This run uses the ASAP7 PDK with modified .lib files. The gates' delay, capacitance and power values were changed, so the results differ from those of the original ASAP7. The other PDK files (.lef, .gds, wire RC) are unchanged.

--- config.mk ---
export PLATFORM = asap7
export DESIGN_NAME = apb_cmd_master_flat
export DESIGN_NICKNAME = d
export VERILOG_FILES = /design/src/rtl/apb_cmd_master_pkg.sv /design/src/rtl/apb_cmd_master_if.sv /design/src/rtl/apb_cmd_master_wait_timer.sv /design/src/rtl/apb_cmd_master.sv /design/src/flat_wrapper.sv
export SDC_FILE = /design/constraint.sdc
export NUM_CORES = 1
export LEC_CHECK = 0
export ABC_AREA = 1
export BUFFER_PORTS_ARGS = -buffer_cell BUFx2_ASAP7_75t_R
export CORE_MARGIN = 1
export CORE_UTILIZATION = 35
export CORNER = TC
export DETAILED_ROUTE_END_ITERATION = 8
export PLACE_DENSITY = 0.64
export SLEW_MARGIN = 20
export SYNTH_ARGS = -nofsm -noshare
export SYNTH_HDL_FRONTEND = slang
export SYNTH_SLANG_ARGS = --single-unit
export TC_NLDM_LIB_FILES = /design/modified/asap7sc7p5t_AO_RVT_TT_nldm_211120.lib /design/modified/asap7sc7p5t_INVBUF_RVT_TT_nldm_220122.lib /design/modified/asap7sc7p5t_OA_RVT_TT_nldm_211120.lib /design/modified/asap7sc7p5t_SIMPLE_RVT_TT_nldm_211120.lib /design/modified/asap7sc7p5t_SEQ_RVT_TT_nldm_220123.lib
--- constraint.sdc ---
# times in ps, capacitances in fF
create_clock -name pclk -period 230 [get_ports pclk]
set_input_delay 23 -clock pclk [delete_from_list [all_inputs] [get_ports pclk]]
set_output_delay 23 -clock pclk [all_outputs]
set_load 1 [all_outputs]
--- src/rtl/apb_cmd_master_pkg.sv ---
// Shared APB definitions: transfer-state encoding and default bus widths,
// used by the command master and the register-map slaves.
package apb_cmd_master_pkg;

  localparam int APB_ADDR_W = 12;
  localparam int APB_DATA_W = 32;

  typedef enum logic [1:0] {
    ST_IDLE   = 2'd0,
    ST_SETUP  = 2'd1,
    ST_ACCESS = 2'd2,
    ST_RESP   = 2'd3
  } apb_state_e;

  // Counter width able to hold 0..t, at least one bit.
  function automatic int cnt_width(input int t);
    return (t < 1) ? 1 : $clog2(t + 1);
  endfunction

endpackage

--- src/rtl/apb_cmd_master_if.sv ---
// Command/response handshake plus APB4 request/completion signals,
// seen from the command master (master) or from host+slave side (slave).
interface apb_cmd_master_if
  import apb_cmd_master_pkg::*;
#(
  parameter int ADDR_W = APB_ADDR_W,
  parameter int DATA_W = APB_DATA_W
);
  logic                  cmd_valid;
  logic                  cmd_ready;
  logic                  cmd_write;
  logic [ADDR_W-1:0]     cmd_addr;
  logic [DATA_W-1:0]     cmd_wdata;
  logic [DATA_W/8-1:0]   cmd_strb;
  logic                  rsp_valid;
  logic                  rsp_ready;
  logic [DATA_W-1:0]     rsp_rdata;
  logic                  rsp_err;
  logic [ADDR_W-1:0]     paddr;
  logic [DATA_W-1:0]     pwdata;
  logic                  pwrite;
  logic [DATA_W/8-1:0]   pstrb;
  logic                  psel;
  logic                  penable;
  logic                  pready;
  logic                  pslverr;
  logic [DATA_W-1:0]     prdata;

  modport master (
    input  cmd_valid, cmd_write, cmd_addr, cmd_wdata, cmd_strb, rsp_ready,
           pready, pslverr, prdata,
    output cmd_ready, rsp_valid, rsp_rdata, rsp_err,
           paddr, pwdata, pwrite, pstrb, psel, penable
  );

  modport slave (
    output cmd_valid, cmd_write, cmd_addr, cmd_wdata, cmd_strb, rsp_ready,
           pready, pslverr, prdata,
    input  cmd_ready, rsp_valid, rsp_rdata, rsp_err,
           paddr, pwdata, pwrite, pstrb, psel, penable
  );
endinterface

--- src/rtl/apb_cmd_master_wait_timer.sv ---
// Counts ACCESS wait cycles; expired_o fires on the wait cycle that would
// reach TIMEOUT. TIMEOUT=0 disables the abort.
module apb_cmd_master_wait_timer
  import apb_cmd_master_pkg::*;
#(
  parameter int TIMEOUT = 16
) (
  input  logic pclk,
  input  logic prstn,
  input  logic clear_i,
  input  logic enable_i,
  output logic expired_o
);
  localparam int             CW   = cnt_width(TIMEOUT);
  localparam logic [CW-1:0]  LAST = CW'((TIMEOUT == 0) ? 0 : TIMEOUT - 1);

  logic [CW-1:0] cnt_q, cnt_d;

  always_comb begin
    cnt_d = cnt_q;
    if (clear_i) begin
      cnt_d = '0;
    end else if (enable_i && (cnt_q != '1)) begin
      cnt_d = cnt_q + 1'b1;
    end
  end

  always_ff @(posedge pclk or negedge prstn) begin
    if (!prstn) begin
      cnt_q <= '0;
    end else begin
      cnt_q <= cnt_d;
    end
  end

  assign expired_o = (TIMEOUT != 0) && enable_i && (cnt_q == LAST);

endmodule

--- src/rtl/apb_cmd_master.sv ---
// Single-beat command to APB4 transfer bridge: IDLE->SETUP->ACCESS->RESP,
// every bus and response output driven straight from a flop.
module apb_cmd_master
  import apb_cmd_master_pkg::*;
#(
  parameter int ADDR_W  = APB_ADDR_W,
  parameter int DATA_W  = APB_DATA_W,
  parameter int TIMEOUT = 16
) (
  input  logic                  pclk,
  input  logic                  prstn,
  apb_cmd_master_if.master      bus
);
  localparam int STRB_W = DATA_W / 8;

  apb_state_e          state_q, state_d;
  logic [ADDR_W-1:0]   paddr_q, paddr_d;
  logic [DATA_W-1:0]   pwdata_q, pwdata_d;
  logic                pwrite_q, pwrite_d;
  logic [STRB_W-1:0]   pstrb_q, pstrb_d;
  logic                psel_q, psel_d;
  logic                penable_q, penable_d;
  logic                cmd_ready_q, cmd_ready_d;
  logic                rsp_valid_q, rsp_valid_d;
  logic [DATA_W-1:0]   rsp_rdata_q, rsp_rdata_d;
  logic                rsp_err_q, rsp_err_d;
  logic                accept;
  logic                wait_en;
  logic                expired;

  assign accept  = (state_q == ST_IDLE) && cmd_ready_q && bus.cmd_valid;
  assign wait_en = (state_q == ST_ACCESS) && !bus.pready;

  apb_cmd_master_wait_timer #(.TIMEOUT(TIMEOUT)) u_wait_timer (
    .pclk      (pclk),
    .prstn     (prstn),
    .clear_i   (accept),
    .enable_i  (wait_en),
    .expired_o (expired)
  );

  always_comb begin
    state_d     = state_q;
    paddr_d     = paddr_q;
    pwdata_d    = pwdata_q;
    pwrite_d    = pwrite_q;
    pstrb_d     = pstrb_q;
    rsp_rdata_d = rsp_rdata_q;
    rsp_err_d   = rsp_err_q;

    unique case (state_q)
      ST_IDLE: begin
        if (accept) begin
          state_d  = ST_SETUP;
          paddr_d  = bus.cmd_addr;
          pwrite_d = bus.cmd_write;
          pwdata_d = bus.cmd_write ? bus.cmd_wdata : '0;
          pstrb_d  = bus.cmd_write ? bus.cmd_strb  : '0;
        end
      end
      ST_SETUP: state_d = ST_ACCESS;
      ST_ACCESS: begin
        // Completion is checked first so pready on the last allowed cycle wins.
        if (bus.pready) begin
          state_d     = ST_RESP;
          rsp_err_d   = bus.pslverr;
          rsp_rdata_d = (!pwrite_q && !bus.pslverr) ? bus.prdata : '0;
        end else if (expired) begin
          state_d     = ST_RESP;
          rsp_err_d   = 1'b1;
          rsp_rdata_d = '0;
        end
      end
      ST_RESP: begin
        if (bus.rsp_ready) state_d = ST_IDLE;
      end
      default: state_d = ST_IDLE;
    endcase

    // Control outputs are decoded from the next state so they leave a flop.
    psel_d      = (state_d == ST_SETUP) || (state_d == ST_ACCESS);
    penable_d   = (state_d == ST_ACCESS);
    rsp_valid_d = (state_d == ST_RESP);
    cmd_ready_d = (state_d == ST_IDLE);
  end

  always_ff @(posedge pclk or negedge prstn) begin
    if (!prstn) begin
      state_q     <= ST_IDLE;
      paddr_q     <= '0;
      pwdata_q    <= '0;
      pwrite_q    <= 1'b0;
      pstrb_q     <= '0;
      psel_q      <= 1'b0;
      penable_q   <= 1'b0;
      cmd_ready_q <= 1'b0;
      rsp_valid_q <= 1'b0;
      rsp_rdata_q <= '0;
      rsp_err_q   <= 1'b0;
    end else begin
      state_q     <= state_d;
      paddr_q     <= paddr_d;
      pwdata_q    <= pwdata_d;
      pwrite_q    <= pwrite_d;
      pstrb_q     <= pstrb_d;
      psel_q      <= psel_d;
      penable_q   <= penable_d;
      cmd_ready_q <= cmd_ready_d;
      rsp_valid_q <= rsp_valid_d;
      rsp_rdata_q <= rsp_rdata_d;
      rsp_err_q   <= rsp_err_d;
    end
  end

  assign bus.paddr     = paddr_q;
  assign bus.pwdata    = pwdata_q;
  assign bus.pwrite    = pwrite_q;
  assign bus.pstrb     = pstrb_q;
  assign bus.psel      = psel_q;
  assign bus.penable   = penable_q;
  assign bus.cmd_ready = cmd_ready_q;
  assign bus.rsp_valid = rsp_valid_q;
  assign bus.rsp_rdata = rsp_rdata_q;
  assign bus.rsp_err   = rsp_err_q;

endmodule

--- src/flat_wrapper.sv ---
// flat-port wrapper written by rule: the top's interface ports become plain ports
module apb_cmd_master_flat import apb_cmd_master_pkg::*;
#(
  parameter int ADDR_W  = APB_ADDR_W,
  parameter int DATA_W  = APB_DATA_W,
  parameter int TIMEOUT = 16
)
  (pclk, prstn, bus_cmd_valid, bus_cmd_write, bus_cmd_addr, bus_cmd_wdata, bus_cmd_strb, bus_rsp_ready, bus_pready, bus_pslverr, bus_prdata, bus_cmd_ready, bus_rsp_valid, bus_rsp_rdata, bus_rsp_err, bus_paddr, bus_pwdata, bus_pwrite, bus_pstrb, bus_psel, bus_penable);
  apb_cmd_master_if #(.ADDR_W(ADDR_W), .DATA_W(DATA_W)) bus_i ();
  input  logic pclk;
  input  logic prstn;
  input wire logic [$bits(bus_i.cmd_valid)-1:0] bus_cmd_valid;
  input wire logic [$bits(bus_i.cmd_write)-1:0] bus_cmd_write;
  input wire logic [$bits(bus_i.cmd_addr)-1:0] bus_cmd_addr;
  input wire logic [$bits(bus_i.cmd_wdata)-1:0] bus_cmd_wdata;
  input wire logic [$bits(bus_i.cmd_strb)-1:0] bus_cmd_strb;
  input wire logic [$bits(bus_i.rsp_ready)-1:0] bus_rsp_ready;
  input wire logic [$bits(bus_i.pready)-1:0] bus_pready;
  input wire logic [$bits(bus_i.pslverr)-1:0] bus_pslverr;
  input wire logic [$bits(bus_i.prdata)-1:0] bus_prdata;
  output wire logic [$bits(bus_i.cmd_ready)-1:0] bus_cmd_ready;
  output wire logic [$bits(bus_i.rsp_valid)-1:0] bus_rsp_valid;
  output wire logic [$bits(bus_i.rsp_rdata)-1:0] bus_rsp_rdata;
  output wire logic [$bits(bus_i.rsp_err)-1:0] bus_rsp_err;
  output wire logic [$bits(bus_i.paddr)-1:0] bus_paddr;
  output wire logic [$bits(bus_i.pwdata)-1:0] bus_pwdata;
  output wire logic [$bits(bus_i.pwrite)-1:0] bus_pwrite;
  output wire logic [$bits(bus_i.pstrb)-1:0] bus_pstrb;
  output wire logic [$bits(bus_i.psel)-1:0] bus_psel;
  output wire logic [$bits(bus_i.penable)-1:0] bus_penable;
  assign bus_i.cmd_valid = bus_cmd_valid;
  assign bus_i.cmd_write = bus_cmd_write;
  assign bus_i.cmd_addr = bus_cmd_addr;
  assign bus_i.cmd_wdata = bus_cmd_wdata;
  assign bus_i.cmd_strb = bus_cmd_strb;
  assign bus_i.rsp_ready = bus_rsp_ready;
  assign bus_i.pready = bus_pready;
  assign bus_i.pslverr = bus_pslverr;
  assign bus_i.prdata = bus_prdata;
  assign bus_cmd_ready = bus_i.cmd_ready;
  assign bus_rsp_valid = bus_i.rsp_valid;
  assign bus_rsp_rdata = bus_i.rsp_rdata;
  assign bus_rsp_err = bus_i.rsp_err;
  assign bus_paddr = bus_i.paddr;
  assign bus_pwdata = bus_i.pwdata;
  assign bus_pwrite = bus_i.pwrite;
  assign bus_pstrb = bus_i.pstrb;
  assign bus_psel = bus_i.psel;
  assign bus_penable = bus_i.penable;
  apb_cmd_master #(.ADDR_W(ADDR_W), .DATA_W(DATA_W), .TIMEOUT(TIMEOUT)) u_core (.pclk(pclk), .prstn(prstn), .bus(bus_i));
endmodule
--- asap7_excerpts/config.mk ---
# From asap7/config.mk (excerpt)
# The design's config.mk overrides what is set with ?=.
export DONT_USE_CELLS          = *x1p*_ASAP7* *xp*_ASAP7*
export DONT_USE_CELLS          += SDF* ICG*
export PLACE_DENSITY ?= 0.60
export MIN_ROUTING_LAYER       ?= M2
export MIN_CLK_ROUTING_LAYER   ?= M4
export MAX_ROUTING_LAYER       ?= M7
--- asap7_excerpts/tech.lef ---
# From asap7/lef/asap7_tech_1x_201209.lef (excerpt)
LAYER M1
  TYPE ROUTING ;
  DIRECTION VERTICAL ;
  PITCH 0.036 ;
  WIDTH 0.018 ;
END M1
LAYER M2
  TYPE ROUTING ;
  DIRECTION HORIZONTAL ;
  WIDTH 0.018 ;
  PITCH 0.045 0.036 ;
END M2
LAYER M3
  TYPE ROUTING ;
  DIRECTION VERTICAL ;
  PITCH 0.036 ;
  WIDTH 0.018 ;
END M3
LAYER M4
  TYPE ROUTING ;
  DIRECTION HORIZONTAL ;
  PITCH 0.048 ;
  WIDTH 0.024 ;
END M4
LAYER M5
  TYPE ROUTING ;
  DIRECTION VERTICAL ;
  PITCH 0.048 ;
  WIDTH 0.024 ;
END M5
LAYER M6
  TYPE ROUTING ;
  DIRECTION HORIZONTAL ;
  PITCH 0.064 ;
  WIDTH 0.032 ;
END M6
LAYER M7
  TYPE ROUTING ;
  DIRECTION VERTICAL ;
  PITCH 0.064 ;
  WIDTH 0.032 ;
  TYPE ROUTING ;
  DIRECTION VERTICAL ;
END M7
# From asap7/lef/asap7sc7p5t_28_R_1x_220121a.lef (excerpt)
SITE asap7sc7p5t
  CLASS CORE ;
  SIZE 0.054 BY 0.270 ;
END asap7sc7p5t
--- asap7_excerpts/setRC.tcl ---
# From asap7/setRC.tcl (excerpt)
# kohm/um and fF/um, for estimates until the routed wires are extracted.
set_layer_rc -layer M2 -resistance 4.62311E-02 -capacitance 1.84542E-01
set_layer_rc -layer M3 -resistance 3.63251E-02 -capacitance 1.53955E-01
set_layer_rc -layer M4 -resistance 2.03083E-02 -capacitance 1.89434E-01
set_layer_rc -layer M5 -resistance 1.93005E-02 -capacitance 1.71593E-01
set_layer_rc -layer M6 -resistance 1.18619E-02 -capacitance 1.76146E-01
set_layer_rc -layer M7 -resistance 1.25311E-02 -capacitance 1.47030E-01
set_wire_rc -signal -resistance 3.23151E-02 -capacitance 1.73323E-01
set_wire_rc -clock -resistance 5.13971E-02 -capacitance 1.44549E-01
--- asap7_excerpts/modified/cells.lib ---
/* Modified .lib (not the original ASAP7 values) */
/* An excerpt, not the whole library; the values are the modified ones that the flow read. Cells:
   for some kinds of gate, the type with the most total area after synthesis of run 1. Some cells of
   the worst setup path after layout of run 1 are included. Delay tables are given for some arcs of
   that path, cut to the rows and columns near its slews and loads. Of an arc's conditions, only
   those that set its delay on the path are kept. Further tables are examples, with their first few
   index points only. Units and nominal conditions, the same in each file, are given once.
   Everything else is left out. */
/* /design/modified/asap7sc7p5t_AO_RVT_TT_nldm_211120.lib (modified) */
library (asap7sc7p5t_AO_RVT_TT_nldm_211120) {
  delay_model : table_lookup;
  capacitive_load_unit (1,ff);
  leakage_power_unit : "1pW";
  time_unit : "1ps";
  voltage_unit : "1V";
  nom_voltage : 0.7;
  lu_table_template (delay_template_7x7_x1) {
    variable_1 : input_net_transition;
    variable_2 : total_output_net_capacitance;
  }
  power_lut_template (power_template_7x7_x1) {
    variable_1 : input_transition_time;
    variable_2 : total_output_net_capacitance;
  }
  cell (AOI22x1_ASAP7_75t_R) {
    area : 0.1458;
    leakage_power () {
      value : 197.503;
    }
    pin (Y) {
      direction : output;
      function : "(!A1 * !B1) + (!A1 * !B2) + (!A2 * !B1) + (!A2 * !B2)";
      max_capacitance : 46.08;
      timing () {
        related_pin : "A1";
        timing_sense : negative_unate;
        timing_type : combinational;
        cell_rise (delay_template_7x7_x1) {
          index_1 ("5, 10, 20");
          index_2 ("0.72, 1.44");
          values ( \
            "16.5575, 20.5642", \
            "18.7193, 22.6285", \
            "23.307, 27.244" \
          );
        }
      }
      internal_power () {
        related_pin : "B2";
        when : "(!A1 * !A2 * B1)";
        rise_power (power_template_7x7_x1) {
          index_1 ("5, 10, 20");
          index_2 ("0.72, 1.44");
          values ( \
            "0.518115, 0.523004", \
            "0.508145, 0.514195", \
            "0.499374, 0.504435" \
          );
        }
      }
    }
    pin (A1) {
      direction : input;
      capacitance : 1.23194;
    }
    pin (A2) {
      direction : input;
      capacitance : 1.38629;
    }
    pin (B1) {
      direction : input;
      capacitance : 1.12407;
    }
    pin (B2) {
      direction : input;
      capacitance : 1.28955;
    }
  }
}
/* /design/modified/asap7sc7p5t_INVBUF_RVT_TT_nldm_220122.lib (modified) */
library (asap7sc7p5t_INVBUF_RVT_TT_nldm_211120) {
  lu_table_template (delay_template_7x7_x1) {
    variable_1 : input_net_transition;
    variable_2 : total_output_net_capacitance;
  }
  power_lut_template (power_template_7x7_x1) {
    variable_1 : input_transition_time;
    variable_2 : total_output_net_capacitance;
  }
  cell (BUFx12f_ASAP7_75t_R) {
    area : 0.26244;
    leakage_power () {
      value : 1260.56;
    }
    pin (Y) {
      direction : output;
      function : "A";
      max_capacitance : 368.64;
    }
    pin (A) {
      direction : input;
      capacitance : 2.41317;
    }
  }
  cell (BUFx6f_ASAP7_75t_R) {
    area : 0.1458;
    pin (Y) {
      direction : output;
      function : "A";
      max_capacitance : 184.32;
      timing () {
        related_pin : "A";
        timing_sense : positive_unate;
        timing_type : combinational;
        cell_fall (delay_template_7x7_x1) {
          index_1 ("40, 80");
          index_2 ("5.76, 11.52, 23.04, 46.08");
          values ( \
            "37.5949, 42.5463, 51.1321, 67.3738", \
            "48.4039, 53.5619, 62.3701, 78.7196" \
          );
        }
      }
    }
    pin (A) {
      direction : input;
      capacitance : 1.23896;
    }
  }
  cell (INVx1_ASAP7_75t_R) {
    area : 0.04374;
    leakage_power () {
      value : 78.7846;
    }
    pin (Y) {
      direction : output;
      function : "!A";
      max_capacitance : 46.08;
      internal_power () {
        related_pin : "A";
        rise_power (power_template_7x7_x1) {
          index_1 ("5, 10, 20");
          index_2 ("0.72, 1.44, 2.88");
          values ( \
            "0.130086, 0.13349, 0.135789", \
            "0.124374, 0.127585, 0.128568", \
            "0.122371, 0.1244, 0.128435" \
          );
        }
      }
    }
    pin (A) {
      direction : input;
      capacitance : 0.595131;
    }
  }
  cell (INVx2_ASAP7_75t_R) {
    area : 0.05832;
    pin (Y) {
      direction : output;
      function : "!A";
      max_capacitance : 92.16;
      timing () {
        related_pin : "A";
        timing_sense : negative_unate;
        timing_type : combinational;
        cell_fall (delay_template_7x7_x1) {
          index_1 ("10, 20, 40");
          index_2 ("1.44, 2.88");
          values ( \
            "6.79805, 9.15061", \
            "8.92343, 12.069", \
            "11.7178, 16.0655" \
          );
        }
      }
    }
    pin (A) {
      direction : input;
      capacitance : 1.1451;
    }
  }
}
/* /design/modified/asap7sc7p5t_OA_RVT_TT_nldm_211120.lib (modified) */
library (asap7sc7p5t_OA_RVT_TT_nldm_211120) {
  lu_table_template (delay_template_7x7_x1) {
    variable_1 : input_net_transition;
    variable_2 : total_output_net_capacitance;
  }
  cell (OAI21x1_ASAP7_75t_R) {
    area : 0.11664;
    leakage_power () {
      value : 219.933;
    }
    pin (Y) {
      direction : output;
      function : "(!A1 * !A2) + (!B)";
      max_capacitance : 46.08;
      timing () {
        related_pin : "B";
        timing_sense : negative_unate;
        timing_type : combinational;
        when : "(!A1 * A2)";
        cell_fall (delay_template_7x7_x1) {
          index_1 ("10, 20");
          index_2 ("2.88, 5.76");
          values ( \
            "20.2883, 30.7742", \
            "24.41, 34.7327" \
          );
        }
      }
    }
    pin (A1) {
      direction : input;
      capacitance : 1.01228;
    }
    pin (A2) {
      direction : input;
      capacitance : 0.866772;
    }
    pin (B) {
      direction : input;
      capacitance : 1.13813;
    }
  }
}
/* /design/modified/asap7sc7p5t_SIMPLE_RVT_TT_nldm_211120.lib (modified) */
library (asap7sc7p5t_SIMPLE_RVT_TT_nldm_211120) {
  lu_table_template (delay_template_7x7_x1) {
    variable_1 : input_net_transition;
    variable_2 : total_output_net_capacitance;
  }
  cell (AND2x2_ASAP7_75t_R) {
    area : 0.08748;
    leakage_power () {
      value : 244.151;
    }
    pin (Y) {
      direction : output;
      function : "(A * B)";
      max_capacitance : 92.16;
    }
    pin (A) {
      direction : input;
      capacitance : 0.555825;
    }
    pin (B) {
      direction : input;
      capacitance : 0.60527;
    }
  }
  cell (AND3x2_ASAP7_75t_R) {
    area : 0.10206;
    pin (Y) {
      direction : output;
      function : "(A * B * C)";
      max_capacitance : 92.16;
      timing () {
        related_pin : "A";
        timing_sense : positive_unate;
        timing_type : combinational;
        cell_fall (delay_template_7x7_x1) {
          index_1 ("5, 10, 20, 40");
          index_2 ("5.76, 11.52, 23.04");
          values ( \
            "26.5207, 36.9533, 57.4781", \
            "28.5543, 38.9969, 59.4944", \
            "32.3249, 42.7139, 63.2192", \
            "38.9181, 49.3532, 69.8004" \
          );
        }
      }
    }
    pin (A) {
      direction : input;
      capacitance : 0.679027;
    }
    pin (B) {
      direction : input;
      capacitance : 0.633426;
    }
    pin (C) {
      direction : input;
      capacitance : 0.671731;
    }
  }
  cell (NOR2x1_ASAP7_75t_R) {
    area : 0.08748;
    leakage_power () {
      value : 125.556;
    }
    pin (Y) {
      direction : output;
      function : "(!A * !B)";
      max_capacitance : 46.08;
      timing () {
        related_pin : "A";
        timing_sense : negative_unate;
        timing_type : combinational;
        cell_rise (delay_template_7x7_x1) {
          index_1 ("5, 10");
          index_2 ("0.72, 1.44, 2.88");
          values ( \
            "8.83134, 11.501, 16.7604", \
            "10.2621, 12.9529, 18.2395" \
          );
        }
      }
    }
    pin (A) {
      direction : input;
      capacitance : 0.901224;
    }
    pin (B) {
      direction : input;
      capacitance : 0.915462;
    }
  }
  cell (TIEHIx1_ASAP7_75t_R) {
    area : 0.04374;
    leakage_power () {
      value : 0.929443;
    }
    pin (H) {
      direction : output;
      function : "1";
    }
  }
  cell (XOR2x2_ASAP7_75t_R) {
    area : 0.16038;
    leakage_power () {
      value : 562.343;
    }
    pin (Y) {
      direction : output;
      function : "(A * !B) + (!A * B)";
      max_capacitance : 92.16;
      timing () {
        related_pin : "A";
        timing_sense : positive_unate;
        timing_type : combinational;
        when : "!B";
        cell_rise (delay_template_7x7_x1) {
          index_1 ("5, 10");
          index_2 ("1.44, 2.88");
          values ( \
            "33.8201, 39.5558", \
            "35.5912, 41.323" \
          );
        }
      }
    }
    pin (A) {
      direction : input;
      capacitance : 1.02213;
    }
    pin (B) {
      direction : input;
      capacitance : 1.07895;
    }
  }
}
/* /design/modified/asap7sc7p5t_SEQ_RVT_TT_nldm_220123.lib (modified) */
library (asap7sc7p5t_SEQ_RVT_TT_nldm_220123) {
  lu_table_template (delay_template_7x7) {
    variable_1 : input_net_transition;
    variable_2 : total_output_net_capacitance;
  }
  power_lut_template (passive_power_template_7x1) {
    variable_1 : input_transition_time;
  }
  cell (DFFASRHQNx1_ASAP7_75t_R) {
    area : 0.37908;
    leakage_power () {
      value : 458.802;
    }
    pin (QN) {
      direction : output;
      function : "IQN";
      max_capacitance : 46.08;
      timing () {
        related_pin : "CLK";
        timing_sense : non_unate;
        timing_type : rising_edge;
        cell_rise (delay_template_7x7) {
          index_1 ("20, 40");
          index_2 ("1.44, 2.88");
          values ( \
            "65.2624, 74.2995", \
            "71.1594, 80.2081" \
          );
        }
      }
    }
    pin (CLK) {
      direction : input;
      capacitance : 0.439754;
      internal_power () {
        when : "(!D * !RESETN * !SETN * !QN)";
        rise_power (passive_power_template_7x1) {
          index_1 ("5, 10");
          values ( \
            "0.307066, 0.303724" \
          );
        }
      }
    }
    pin (D) {
      direction : input;
      capacitance : 0.533595;
    }
    pin (RESETN) {
      direction : input;
      capacitance : 0.7028;
    }
    pin (SETN) {
      direction : input;
      capacitance : 1.02548;
    }
    ff (IQN,IQNN) {
      clear : "!SETN";
      clocked_on : "CLK";
      next_state : "!D";
      preset : "!RESETN";
    }
  }
}
(results with the modified .lib)
* Use of the excerpt's cells after synthesis of run 1
** Cells by type
- DFFASRHQNx1 :: count 93, total area 35.254 sq um
- INVx1 :: count 144, total area 6.299 sq um
- AOI22x1 :: count 36, total area 5.249 sq um
- OAI21x1 :: count 34, total area 3.966 sq um
- AND2x2 :: count 34, total area 2.974 sq um
- NOR2x1 :: count 32, total area 2.799 sq um
- INVx2 :: count 37, total area 2.158 sq um
- BUFx12f :: count 5, total area 1.312 sq um
- BUFx6f :: count 4, total area 0.583 sq um
- XOR2x2 :: count 1, total area 0.160 sq um
- AND3x2 :: count 1, total area 0.102 sq um
- TIEHIx1 :: count 1, total area 0.044 sq um
- other types (8) :: count 80, total area 7.917 sq um
- all cells :: count 502, total area 68.818 sq um

* Slew, load and delay along the final worst setup path of run 1
Loads are pin plus wire capacitance. Wire resistance can move a delay away from a plain table lookup.
** Launch
- Path type :: reg2reg
- Launch clock arrival :: 85.3 ps
** Arc by arc
- DFFASRHQNx1 :: arc CLK -> QN, transitions rise -> rise, input wire delay 0.0 ps, input transition 35.2 ps, fanout 2, load capacitance 2.53 fF, cell delay 76.5 ps, output arrival 161.8 ps
- INVx2 :: arc A -> Y, transitions rise -> fall, input wire delay 0.2 ps, input transition 38.8 ps, fanout 2, load capacitance 2.70 fF, cell delay 15.2 ps, output arrival 177.2 ps
- AND3x2 :: arc A -> Y, transitions fall -> fall, input wire delay 0.1 ps, input transition 17.1 ps, fanout 4, load capacitance 5.86 fF, cell delay 31.2 ps, output arrival 208.5 ps
- INVx2 :: arc A -> Y, transitions fall -> rise, input wire delay 0.3 ps, input transition 27.0 ps, fanout 1, load capacitance 1.17 fF, cell delay 10.8 ps, output arrival 219.6 ps
- OAI21x1 :: arc B -> Y, transitions rise -> fall, input wire delay 0.0 ps, input transition 11.4 ps, fanout 5, load capacitance 5.40 fF, cell delay 29.9 ps, output arrival 249.5 ps
- BUFx6f :: arc A -> Y, transitions fall -> fall, input wire delay 0.3 ps, input transition 49.7 ps, fanout 18, load capacitance 18.28 fF, cell delay 48.6 ps, output arrival 298.4 ps
- OAI21x1 :: arc A2 -> Y, transitions fall -> rise, input wire delay 4.5 ps, input transition 38.9 ps, fanout 1, load capacitance 0.64 fF, cell delay 21.6 ps, output arrival 324.5 ps
** At the end point
- Arrival :: 324.6 ps
- Required time :: 295.3 ps
- Setup slack :: -29.3 ps

(results with the modified .lib)
==> key figures, run 1 <==
Status
  • Outcome: finished with violations
  • Violated checks: negative setup slack

Timing
  • Slew of the pin with the lowest slew margin: ~110 ps
  • Setup repair after global routing missed its margin: yes
  • Min Tclk post-route: ~260 ps
  • Number of failing hold endpoints at the final stage: 0
  • Largest clock skew in the final design: ~5.8 ps
  • # setup viols final: between 90 and 100
  • Final TNS setup: -1896 ps
  • Final cycle utilization of the critical path: 112.7%
  • Maximum frequency from static timing analysis: 3857 MHz
  • Fin worst setup slack: -29.26 ps
  • Normalized max-slew margin: 66.96%
  • Number of max-slew violations in the final report: 0

Power
  • Worst vdd ir: approximately 6500 uV
  • Final Power: 2746 uW
  • Static power due to leakage: 0.1507 uW
  • Power per Cell Area: approximately 24,000 mW/mm^2

Logic synthesis
  • Largest family of logic cells by synthesized area: buffers and inverters
  • Adder-Cell Fraction of Synth Area: 0%
  • Netlist cell types: 20
  • Average instance area after synthesis: about 0.14 um^2
  • Mapped Cells: about 500
  • Top flip-flop cell by instance count after synthesis: DFFASRHQNx1_ASAP7_75t_R
  • Netlist area before placement: roughly 69 um^2
  • Simple-Gate Fraction of Synth Area: between 10% and 20%
  • Async set-or-reset flop fraction in the synthesized netlist: 100.0%
  • Post-synthesis sequential element count: 93
  • Xor and xnor area share after synthesis: 0.2331%
  • Fraction of the mapped netlist area in compound gates: 15.68%
  • Register area share after synthesis: around half
  • Number of warnings issued by yosys: 1

CTS
  • CTS tree: built
  • CTS HTree Levels: 3
  • Master cell of the clock root buffer: BUFx4_ASAP7_75t_R
  • Number of clock sinks: just over 90
  • CTS max path bufs: 2
  • Worst skew pair latency: ~86 ps
  • Cts bufs inserted: 9
  • Reg clk slew, reported paths: 37 ps

Critical path
  • Arrival time at the worst endpoint: 325 ps
  • Required time of the worst setup path: roughly 300 ps
  • Dominant delay contributor by cell family on the critical path: flip-flops
  • Crit path cell chain: INVx2, AND3x2, INVx2, OAI21x1, BUFx6f, OAI21x1
  • Delay of the slowest critical-path stage: approximately 77 ps
  • Critical-path top delay cell: DFFASRHQNx1_ASAP7_75t_R
  • Maximum fanout encountered on the critical timing path: 18
  • Setup crit end kind: flop
  • Startpoint class of the critical path: flop
  • Count of buffer and inverter cells on the critical path: 3
  • CP Class: reg2reg

Floorplan
  • Y dimension of the die: 16.02 um
  • I/O Pins: 173
  • Initial core utilization: between 30% and 40%
  • Cell row count: 51
  • Horizontal die dimension: between 15 and 20 um
  • Die footprint: between 200 and 300 um^2
  • Core Region: around 190 um^2

Drt
  • DRC: 0
  • Detailed-route vias per instance: roughly 5.3
  • Count of routing violations after the opening detailed-route iteration: 103
  • Routed length on M3: between 900 and 1000 um
  • Vias post-DR: just over 6k
  • Routed wl M4: around 150 um
  • Routed wire per std cell: around 1.6 um
  • Post-route ant nets: 0
  • Total routed wirelength: around 1800 um
  • M2 wire length: 577 um
  • Drt pass-1 iters: 3

Layout
  • Share of layout cells above drive strength 1: 56.52%
  • Number of antenna diodes: 0
  • Total of fill cells in the finished design: 982
  • Layout Area Growth over Synthesis: 65.25%
  • Final layout net count: roughly 1.1k

GRT
  • Total routing usage reported by global routing: roughly 8%
  • Via count of the first global-routing pass: ~5.8k
  • Largest net degree at the start of global routing: 42
  • Wire length of the first global-routing pass: 2736 um
  • Remaining global-route overflow: 0

Placed design
  • PortBufs: roughly 170
  • Gp weighted congestion: around 0.54
  • Worst setup slack before clock tree synthesis: -26.95 ps
  • Hpwl dp: 1105 um

Job
  • Max Cap Violations: 0

Worst hold path
  • Path category of the worst min-delay check: in2reg
==> cells in the mapped netlist (6+ instances only) <==
library cell             instances  share of area (%)
BUFx3_ASAP7_75t_R                6               0.76
DFFASRHQNx1_ASAP7_75t_R         93                 51
INVx2_ASAP7_75t_R               37                3.1
AOI22x1_ASAP7_75t_R             36                7.6
OAI21x1_ASAP7_75t_R             34                5.8
AND3x1_ASAP7_75t_R              34                4.3
BUFx2_ASAP7_75t_R                8               0.85
NOR2x1_ASAP7_75t_R              32                4.1
AND2x2_ASAP7_75t_R              34                4.3
AO21x1_ASAP7_75t_R              14                1.8
NOR3x1_ASAP7_75t_R              10                2.3
INVx1_ASAP7_75t_R              144                9.2
==> layout by cell type (no fill, tap or decap), types with 2 or more instances in the layout <==
master	n
BUFx10_ASAP7_75t_R	3
AOI21x1_ASAP7_75t_R	3
BUFx4f_ASAP7_75t_R	2
BUFx4_ASAP7_75t_R	10
DFFASRHQNx1_ASAP7_75t_R	93
NOR2x1_ASAP7_75t_R	29
AOI22x1_ASAP7_75t_R	36
TIEHIx1_ASAP7_75t_R	93
AND2x2_ASAP7_75t_R	33
OAI21x1_ASAP7_75t_R	34
INVx1_ASAP7_75t_R	106
BUFx12f_ASAP7_75t_R	10
INVx5_ASAP7_75t_R	5
AO21x1_ASAP7_75t_R	14
BUFx3_ASAP7_75t_R	111
BUFx2_ASAP7_75t_R	309
NOR3x1_ASAP7_75t_R	9
NOR2x2_ASAP7_75t_R	7
INVx3_ASAP7_75t_R	2
INVx2_ASAP7_75t_R	72
BUFx6f_ASAP7_75t_R	13
AND3x1_ASAP7_75t_R	33
==> flip-flops by register name, indices dropped and copies added (netlist names) <==
name	count
u_core.bus.rsp_err	1
u_core.bus.pwdata	32
u_core.bus.penable	1
u_core.u_wait_timer.cnt_q	5
u_core.bus.rsp_valid	1
u_core.state_q	2
u_core.bus.rsp_rdata	32
u_core.bus.pwrite	1
u_core.bus.pstrb	4
u_core.bus.psel	1
u_core.bus.paddr	12
u_core.bus.cmd_ready	1
==> power by group <==
group	total, uW	internal [uW]	switching (uW)
registers	1020	886	136
logic	1460	770	691
clock network	263	93.7	170
total	2750	1750	996
==> worst min-delay path: cells and delay by family <==
kind / cells / cell delay (ps)
buffers and inverters: 3 / 63
AO/OA/AOI/OAI: 1 / 28
==> path summary, 6_finish.rpt <==
kind                                     startpoint                  endpoint  slack (ps)  depth (start not counted)
setup reg to reg                  u_core.state_q[1]  u_core.bus.rsp_rdata[21]         -29                          6
hold reg to reg            u_core.bus.rsp_rdata[28]  u_core.bus.rsp_rdata[28]          58                          1
setup / recovery                  u_core.state_q[1]  u_core.bus.rsp_rdata[21]         -29                          6
hold / removal                      bus_cmd_addr[3]       u_core.bus.paddr[3]           6                          4
max in group asynchronous                     prstn     u_core.bus.pwdata[12]         157                          5
min in group asynchronous                     prstn  u_core.bus.rsp_rdata[28]          19                          5
==> cell type report <==
class / count / area [um^2] / share of cell area [%]
flip-flops and latches: 93 / 35.25 / 31.00
repair buffers: 448 / 37.86 / 33.29
well taps: 102 / 2.974 / 2.615
inverters: 182 / 9.185 / 8.077
clock inverters: 5 / 0.7144 / 0.6282
multi-input cells: 203 / 22.47 / 19.76
tie cells: 93 / 4.068 / 3.577
clock buffers: 11 / 1.196 / 1.051
==> per-layer routing <==
metal  track usage (%)  share of wire, %
M2               15.96                32
M3               17.38                53
M4               2.661               8.4
M5               3.940               6.6
M6                   0                 0
M7                   0                 0
==> timing repair <==
item,4_1_cts,5_1_grt
gates cloned,6,0
hold buffers,167,4
endpoints found under the hold margin,125,8
gates resized for setup,41,72
endpoints found under the setup margin,90,171
pin swaps,31,12
setup buffers,7,55
==> stage by stage <==
step	hold WS [ps]	util [%]	instances	cell area (um^2)
after floorplan	0.5677	-	594	73.12
after CTS	0.02013	55.73	1078	107.3
after detailed placement	37.18	46.70	882	89.93
after global placement	37.38	46.70	882	89.93
after global routing	0.4681	59.05	1137	113.7
final	5.806	59.05	1137	113.7
==> logic make-up (layout without fill, tap and decap cells) <==
group / Yosys count / count (layout)
buffers and inverters: 205 / 646
AND/OR/NAND/NOR: 115 / 115
flip-flops: 93 / 93
AO/OA/AOI/OAI: 87 / 87
other: 1 / 93
XOR/XNOR: 1 / 1
(Power assumes the default switching activity.)
==> run 2, diff against run 1 <==
--- a/config.mk
+++ b/config.mk
@@ -7,11 +7,13 @@
 export LEC_CHECK = 0
 export ABC_AREA = 1
 export BUFFER_PORTS_ARGS = -buffer_cell BUFx2_ASAP7_75t_R
+export CORE_ASPECT_RATIO = 0.75
 export CORE_MARGIN = 1
-export CORE_UTILIZATION = 35
+export CORE_UTILIZATION = 40
 export CORNER = TC
 export DETAILED_ROUTE_END_ITERATION = 8
-export PLACE_DENSITY = 0.64
+export PLACE_DENSITY = 0.7
+export SKIP_CTS_REPAIR_TIMING = 1
 export SLEW_MARGIN = 20
 export SYNTH_ARGS = -nofsm -noshare
 export SYNTH_HDL_FRONTEND = slang
(results with the modified .lib)
==> run 2 against run 1 <==
Net effect: the flow finishes with violations (negative hold slack, negative setup slack); first-iteration DRC count down 35%; routed wire length decreased by 4.7%; power shrank 3.4%; die area shrank 11%; utilization grew 6.8 points; cell count down 4.2%; critical path type unchanged; largest cell class is now flip-flops and latches.
==> key figures, run 2 (synthesis gave the netlist of run 1 again) <==
Status
  • Outcome: finished with violations
  • Violated checks: negative hold slack, negative setup slack

Critical path
  • CP Class: reg2reg
  • Minimum setup slack among reg-to-reg paths: -30 ps (about the same)
  • Reg2reg start: u_core.state_q[1]
  • Setup crit end kind: flop
  • Startpoint class of the critical path: flop
  • Maximum fanout encountered on the critical timing path: 12 (-6)
  • R2R cell count: 6 (unchanged)
  • Destination of the worst register-to-register timing path: u_core.bus.rsp_rdata[20]
  • Required time of the worst setup path: 295 ps (about the same)
  • Arrival time at the worst endpoint: 325 ps (about the same)

CTS
  • CTS max path bufs: 2 (unchanged)
  • Reg clk slew, reported paths: 35 ps (-2 ps)
  • Worst skew pair latency: 85 ps (about the same)
  • CTS HTree Levels: 3 (unchanged)
  • Master cell of the clock root buffer: BUFx4_ASAP7_75t_R
  • Cts bufs inserted: 9 (unchanged)
  • Number of clock sinks: 93 (unchanged)
  • CTS tree: built

Drt
  • Count of routing violations after the opening detailed-route iteration: 67 (-35%)
  • Vias post-DR: 6,036 (-0.48%)
  • Drt pass-1 iters: 4 (+1)
  • Total routed wirelength: 1700 um (-4.7%)
  • Post-route ant nets: 0 (unchanged)
  • DRC: 0 (unchanged)
  • Detailed-route vias per instance: 5.543 (+3.9%)
  • Routed wire per std cell: 1.561 um (-0.45%)

Layout
  • Share of layout cells above drive strength 1: 55.51% (-1.0 points)
  • Highest-count cells in the layout ignoring fill and taps: BUFx2_ASAP7_75t_R (331), INVx1_ASAP7_75t_R (104), DFFASRHQNx1_ASAP7_75t_R (93), TIEHIx1_ASAP7_75t_R (93), INVx2_ASAP7_75t_R (74)
  • Finished Cell Area: 109.8 um^2 (-3.5%)
  • Layout Area Growth over Synthesis: 59.53%
  • Sequential standard cell area: 35.25 um^2 (unchanged)
  • Multi-input combinational cell area: 22.39 um^2 (-0.32%)
  • Total of fill cells in the finished design: 788 (-20%)
  • Number of antenna diodes: 0 (unchanged)
  • Final layout net count: 1,089 (-2.5%)
  • Commonest non-fill, non-tap cell in the layout: BUFx2_ASAP7_75t_R

GRT
  • M3 usage: 14.51% (-2.9 points)
  • Total routing usage reported by global routing: 7.337% (-0.85 points)
  • GR Util M2: 14.77% (-1.2 points)
  • Remaining global-route overflow: 0 (unchanged)
  • Via count of the first global-routing pass: 4,974 (-14%)
  • Global-route track usage on M4: 3.518% (+0.86 points)
  • Largest net degree at the start of global routing: 94 (+120%)
  • Wire length of the first global-routing pass: 2232 um (-18%)
  • Most Used Layer, Global Route: M2

Job
  • Max Cap Violations: 0 (unchanged)

Timing
  • Fin worst setup slack: -30.02 ps (-0.7570 ps)
  • Maximum frequency from static timing analysis: 3846 MHz (-0.29%)
  • Final cycle utilization of the critical path: 113.1% (+0.33 points)
  • Hold Slack: -2.716 ps (-8.521 ps)
  • # setup viols final: 91 (-2.2%)
  • Number of failing hold endpoints at the final stage: 1 (+1)
  • Largest clock skew in the final design: 5.863 ps (+0.09282 ps)
  • Slew of the pin with the lowest slew margin: 158.3 ps (+52.57 ps)
  • Setup repair after global routing missed its margin: yes
  • Normalized max-slew margin: 50.53% (-16 points)
  • Number of max-slew violations in the final report: 0 (unchanged)
  • Min Tclk post-route: 260.0 ps (+0.7570 ps)

Worst hold path
  • Path category of the worst min-delay check: in2async

Placed design
  • PortBufs: 172 (unchanged)
  • Worst setup slack before clock tree synthesis: -27.73 ps (-0.7808 ps)
  • Placed Area: 89.11 um^2 (-0.91%)
  • Hpwl dp: 1055 um (-4.5%)
  • Gp weighted congestion: 0.5326 (-1.5%)

Power
  • Worst vdd ir: 9069 uV (+39%)
  • Static power due to leakage: 0.1416 uW (-6.1%)
  • Power per Cell Area: 24,150 mW/mm^2 (about the same)

Floorplan
  • I/O Pins: 173 (unchanged)
  • Horizontal die dimension: 17.15 um (+7.0%)
  • Cell row count: 41 (-20%)
  • Core Region: 166.8 um^2 (-13%)
  • Die footprint: 229.0 um^2 (-11%)
  • Initial core utilization: 41.26% (+5.5 points)
  • Y dimension of the die: 13.36 um (-17%)
[run 2: cell count changes in the layout (fill, tap and decap cells not counted), sizes merged]
cell / delta
CKINVDC: -1
BUF: -27
[run 2: power breakdown]
part	leakage, uW	internal [uW]	switching (uW)
Combinational	0.115	699	665
Clock	0.00327	101	159
Sequential	0.0236	887	141
Total	0.142	1690	965
[run 2: layout make-up]
cell class	count	share of cell area [%]
clock inverter	4	0.3320
clock buffer	12	1.248
tie	93	3.705
timing repair buffer	420	31.63
tap	82	2.178
sequential	93	32.11
multi-input combinational	203	20.40
inverter	182	8.393
[run 2: worst max-delay path, cell delays in order (launching register included)]
cell                     delay (ps)
DFFASRHQNx1_ASAP7_75t_R          77
BUFx3_ASAP7_75t_R                32
NOR3x1_ASAP7_75t_R               15
INVx2_ASAP7_75t_R                10
OAI21x1_ASAP7_75t_R              30
BUFx10_ASAP7_75t_R               51
OAI21x1_ASAP7_75t_R              19
[run 2: worst max path at each step]
stage / startpoint / to / slack (ps) / depth (start not counted)
2_1_floorplan: u_core.state_q[1] / u_core.bus.rsp_rdata[10] / -29 / 6
3_5_place_dp: u_core.state_q[1] / u_core.bus.rsp_err / -28 / 7
4_1_cts: u_core.bus.pwrite / bus_pwrite / -51 / 3
3_3_place_gp: u_core.state_q[1] / u_core.bus.rsp_err / -24 / 7
5_1_grt: u_core.state_q[1] / u_core.bus.rsp_rdata[20] / -39 / 6
6_report: u_core.state_q[1] / u_core.bus.rsp_rdata[20] / -30 / 6
[run 2: per-layer routing]
| layer | routed length [um] | vias up |
|---|---|---|
| M1 | - | 2378 |
| M2 | 589 | 3155 |
| M3 | 855 | 384 |
| M4 | 150 | 119 |
| M5 | 105 | 0 |
| M6 | 0 | 0 |
| M7 | 0 | - |
[run 2: per-stage QoR]
| step | instances | power [uW] | utilization [%] | TNS [ps] |
|---|---|---|---|---|
| after floorplan | 594 | 1773 | - | -1669 |
| after global routing | 1089 | 2762 | 65.83 | -2507 |
| after CTS | 872 | 2407 | 54.47 | -2253 |
| after global placement | 856 | 2140 | 53.43 | -1482 |
| final | 1089 | 2652 | 65.83 | -1744 |
| after detailed placement | 856 | 2156 | 53.43 | -1760 |
==> run 3, diff against run 2 <==
--- a/config.mk
+++ b/config.mk
@@ -13,6 +13,7 @@
 export CORNER = TC
 export DETAILED_ROUTE_END_ITERATION = 8
 export PLACE_DENSITY = 0.7
+export RECOVER_POWER = 50
 export SKIP_CTS_REPAIR_TIMING = 1
 export SLEW_MARGIN = 20
 export SYNTH_ARGS = -nofsm -noshare
(results with the modified .lib)
==> run 3 against run 2 <==
Net effect: routed wire length barely moved; register-to-register slack about the same; non-clock buffer count did not move; highest routed layer unchanged; via count barely moved; first-iteration DRC count decreased by 1.5%; combinational power barely moved; the run ends with max-slew violations, negative setup slack unresolved.
==> key figures, run 3 (synthesis gave the netlist of run 1 again) <==
Critical path
  • Minimum setup slack among reg-to-reg paths: -31 ps (about the same)
  • Reg2reg start: u_core.state_q[1]
  • Arrival time at the worst endpoint: 325 ps (about the same)
  • Destination of the worst register-to-register timing path: u_core.bus.rsp_rdata[20]
  • Startpoint class of the critical path: flop
  • CP Class: reg2reg
  • Setup crit end kind: flop
  • R2R cell count: 6 (unchanged)
  • Maximum fanout encountered on the critical timing path: 12 (unchanged)
  • Required time of the worst setup path: 294 ps (about the same)

Layout
  • Multi-input combinational cell area: 22.39 um^2 (unchanged)
  • Finished Cell Area: 109.4 um^2 (-0.33%)
  • Final design utilization: 65.61% (-0.22 points)
  • Share of layout cells above drive strength 1: 55.51% (unchanged)
  • Highest-count cells in the layout ignoring fill and taps: BUFx2_ASAP7_75t_R (332), INVx1_ASAP7_75t_R (104), DFFASRHQNx1_ASAP7_75t_R (93), TIEHIx1_ASAP7_75t_R (93), INVx2_ASAP7_75t_R (74)
  • Commonest non-fill, non-tap cell in the layout: BUFx2_ASAP7_75t_R
  • Sequential standard cell area: 35.25 um^2 (unchanged)
  • Final layout net count: 1,089 (unchanged)
  • Cell Count, Final, Fillers Out: 1,089 (unchanged)
  • Total of fill cells in the finished design: 790 (+0.25%)
  • Layout Area Growth over Synthesis: 59.00%
  • Number of antenna diodes: 0 (unchanged)

Floorplan
  • Initial core utilization: 41.26% (unchanged)
  • Cell row count: 41 (unchanged)
  • Horizontal die dimension: 17.15 um (unchanged)
  • Y dimension of the die: 13.36 um (unchanged)
  • Core Region: 166.8 um^2 (unchanged)
  • I/O Pins: 173 (unchanged)
  • Die footprint: 229.0 um^2 (unchanged)

Power
  • Worst vdd ir: 9070 uV (about the same)
  • Final Power: 2651 uW (about the same)
  • Fraction of power consumed by sequential logic: 38.8% (about the same)
  • Combinational Power Share: 51.4% (about the same)
  • Switching share of power: 36.39% (about the same)
  • Net load switching power: 964.6 uW (about the same)
  • Power per Cell Area: 24,220 mW/mm^2 (+0.29%)
  • Clock power share: 9.8% (about the same)
  • Internal Pwr Total: 1686 uW (about the same)
  • Static power due to leakage: 0.1406 uW (-0.70%)

GRT
  • Largest net degree at the start of global routing: 94 (unchanged)
  • Remaining global-route overflow: 0 (unchanged)
  • Wire length of the first global-routing pass: 2232 um (unchanged)
  • Global-route track usage on M4: 3.518% (unchanged)
  • GR Util M2: 14.77% (unchanged)
  • Via count of the first global-routing pass: 4,974 (unchanged)
  • Total routing usage reported by global routing: 7.337% (unchanged)
  • Most Used Layer, Global Route: M2
  • M3 usage: 14.51% (unchanged)

CTS
  • CTS HTree Levels: 3 (unchanged)
  • Number of clock sinks: 93 (unchanged)
  • Worst skew pair latency: 85 ps (about the same)
  • Cts bufs inserted: 9 (unchanged)
  • Reg clk slew, reported paths: 34 ps (about the same)
  • Master cell of the clock root buffer: BUFx4_ASAP7_75t_R
  • CTS max path bufs: 2 (unchanged)
  • CTS tree: built

Placed design
  • Cell total after placement: 856 (unchanged)
  • PortBufs: 172 (unchanged)
  • Gp weighted congestion: 0.5326 (unchanged)
  • Placed Area: 89.11 um^2 (unchanged)
  • Worst setup slack before clock tree synthesis: -27.73 ps (unchanged)
  • Hpwl dp: 1055 um (unchanged)

Timing
  • Largest clock skew in the final design: 5.857 ps (-0.006040 ps)
  • Setup repair after global routing missed its margin: yes
  • Number of failing hold endpoints at the final stage: 0 (-1)
  • Min Tclk post-route: 261.0 ps (+0.9409 ps)
  • Final cycle utilization of the critical path: 113.5% (+0.41 points)
  • Number of max-slew violations in the final report: 94 (+94)
  • Normalized max-slew margin: -6.578% (-57 points)
  • Maximum frequency from static timing analysis: 3832 MHz (-0.36%)
  • # setup viols final: 91 (unchanged)
  • Slew of the pin with the lowest slew margin: 341.1 ps (+182.7 ps)
  • Fin worst setup slack: -30.96 ps (-0.9409 ps)

Drt
  • Total routed wirelength: 1701 um (about the same)
  • DRC: 0 (unchanged)
  • Detailed-route vias per instance: 5.542 (about the same)
  • Routed wire per std cell: 1.562 um (about the same)
  • Vias post-DR: 6,035 (-0.017%)
  • Count of routing violations after the opening detailed-route iteration: 66 (-1.5%)
  • Drt pass-1 iters: 4 (unchanged)
  • Post-route ant nets: 0 (unchanged)

Worst hold path
  • Number of instances on the worst hold path: 5
  • Sink of the worst hold path: u_core.bus.pwdata[5]
  • Worst hold path startpoint: bus_cmd_wdata[5]
  • Path category of the worst min-delay check: in2reg

Status
  • Violated checks: max-slew violations, negative setup slack
  • Outcome: finished with violations

Job
  • Max Cap Violations: 0 (unchanged)
run 3: cell count changes in the layout (fill, tap and decap cells not counted):
cell,previous run,this run
BUFx2_ASAP7_75t_R,331,332
BUFx24_ASAP7_75t_R,3,2
run 3: through the flow:
| step | hold slack (ps) | setup TNS, ps |
|---|---|---|
| floorplan | 0.5677 | -1669 |
| global placement | 54.36 | -1482 |
| detailed placement | 54.84 | -1760 |
| CTS | -46.60 | -2253 |
| global route | 1.084 | -2507 |
| finish | 3.078 | -1775 |
run 3: worst max-delay path by stage:
| stage | from | to | slack [ps] | depth (start not counted) |
|---|---|---|---|---|
| 5_1_grt | u_core.state_q[1] | u_core.bus.rsp_rdata[20] | -39 | 6 |
| 6_report | u_core.state_q[1] | u_core.bus.rsp_rdata[20] | -31 | 6 |
| 4_1_cts | u_core.bus.pwrite | bus_pwrite | -51 | 3 |
| 3_5_place_dp | u_core.state_q[1] | u_core.bus.rsp_err | -28 | 7 |
| 2_1_floorplan | u_core.state_q[1] | u_core.bus.rsp_rdata[10] | -29 | 6 |
| 3_3_place_gp | u_core.state_q[1] | u_core.bus.rsp_err | -24 | 7 |
run 3: worst max-delay path: stages, from the launching register on:
cell and delay, ps:
DFFASRHQNx1_ASAP7_75t_R 77, BUFx3_ASAP7_75t_R 32, NOR3x1_ASAP7_75t_R 15, INVx2_ASAP7_75t_R 10, OAI21x1_ASAP7_75t_R 31, BUFx10_ASAP7_75t_R 51, OAI21x1_ASAP7_75t_R 20
run 3: final cells by class:
| cell class | instances | area share [%] |
|---|---|---|
| Clock buffer | 12 | 1.252 |
| Clock inverter | 4 | 0.3331 |
| Inverter | 182 | 8.421 |
| Multi-Input combinational cell | 203 | 20.47 |
| Sequential cell | 93 | 32.22 |
| Tap cell | 82 | 2.185 |
| Tie cell | 93 | 3.718 |
| Timing Repair Buffer | 420 | 31.41 |
run 3: power groups by stage:
stage	Sequential, uW	Clock [uW]	Combinational [uW]
CTS	1020	267	1120
global route	1040	278	1440
detailed placement	1040	0	1120
floorplan	1030	0	744
finish	1030	259	1360
global placement	1030	0	1110
run 3: per-layer routing:
metal | part of all wire [%] | routed length [um]
M2 | 35 | 588
M3 | 51 | 861
M4 | 8.5 | 144
M5 | 6.2 | 106
M6 | 0 | 0
M7 | 0 | 0
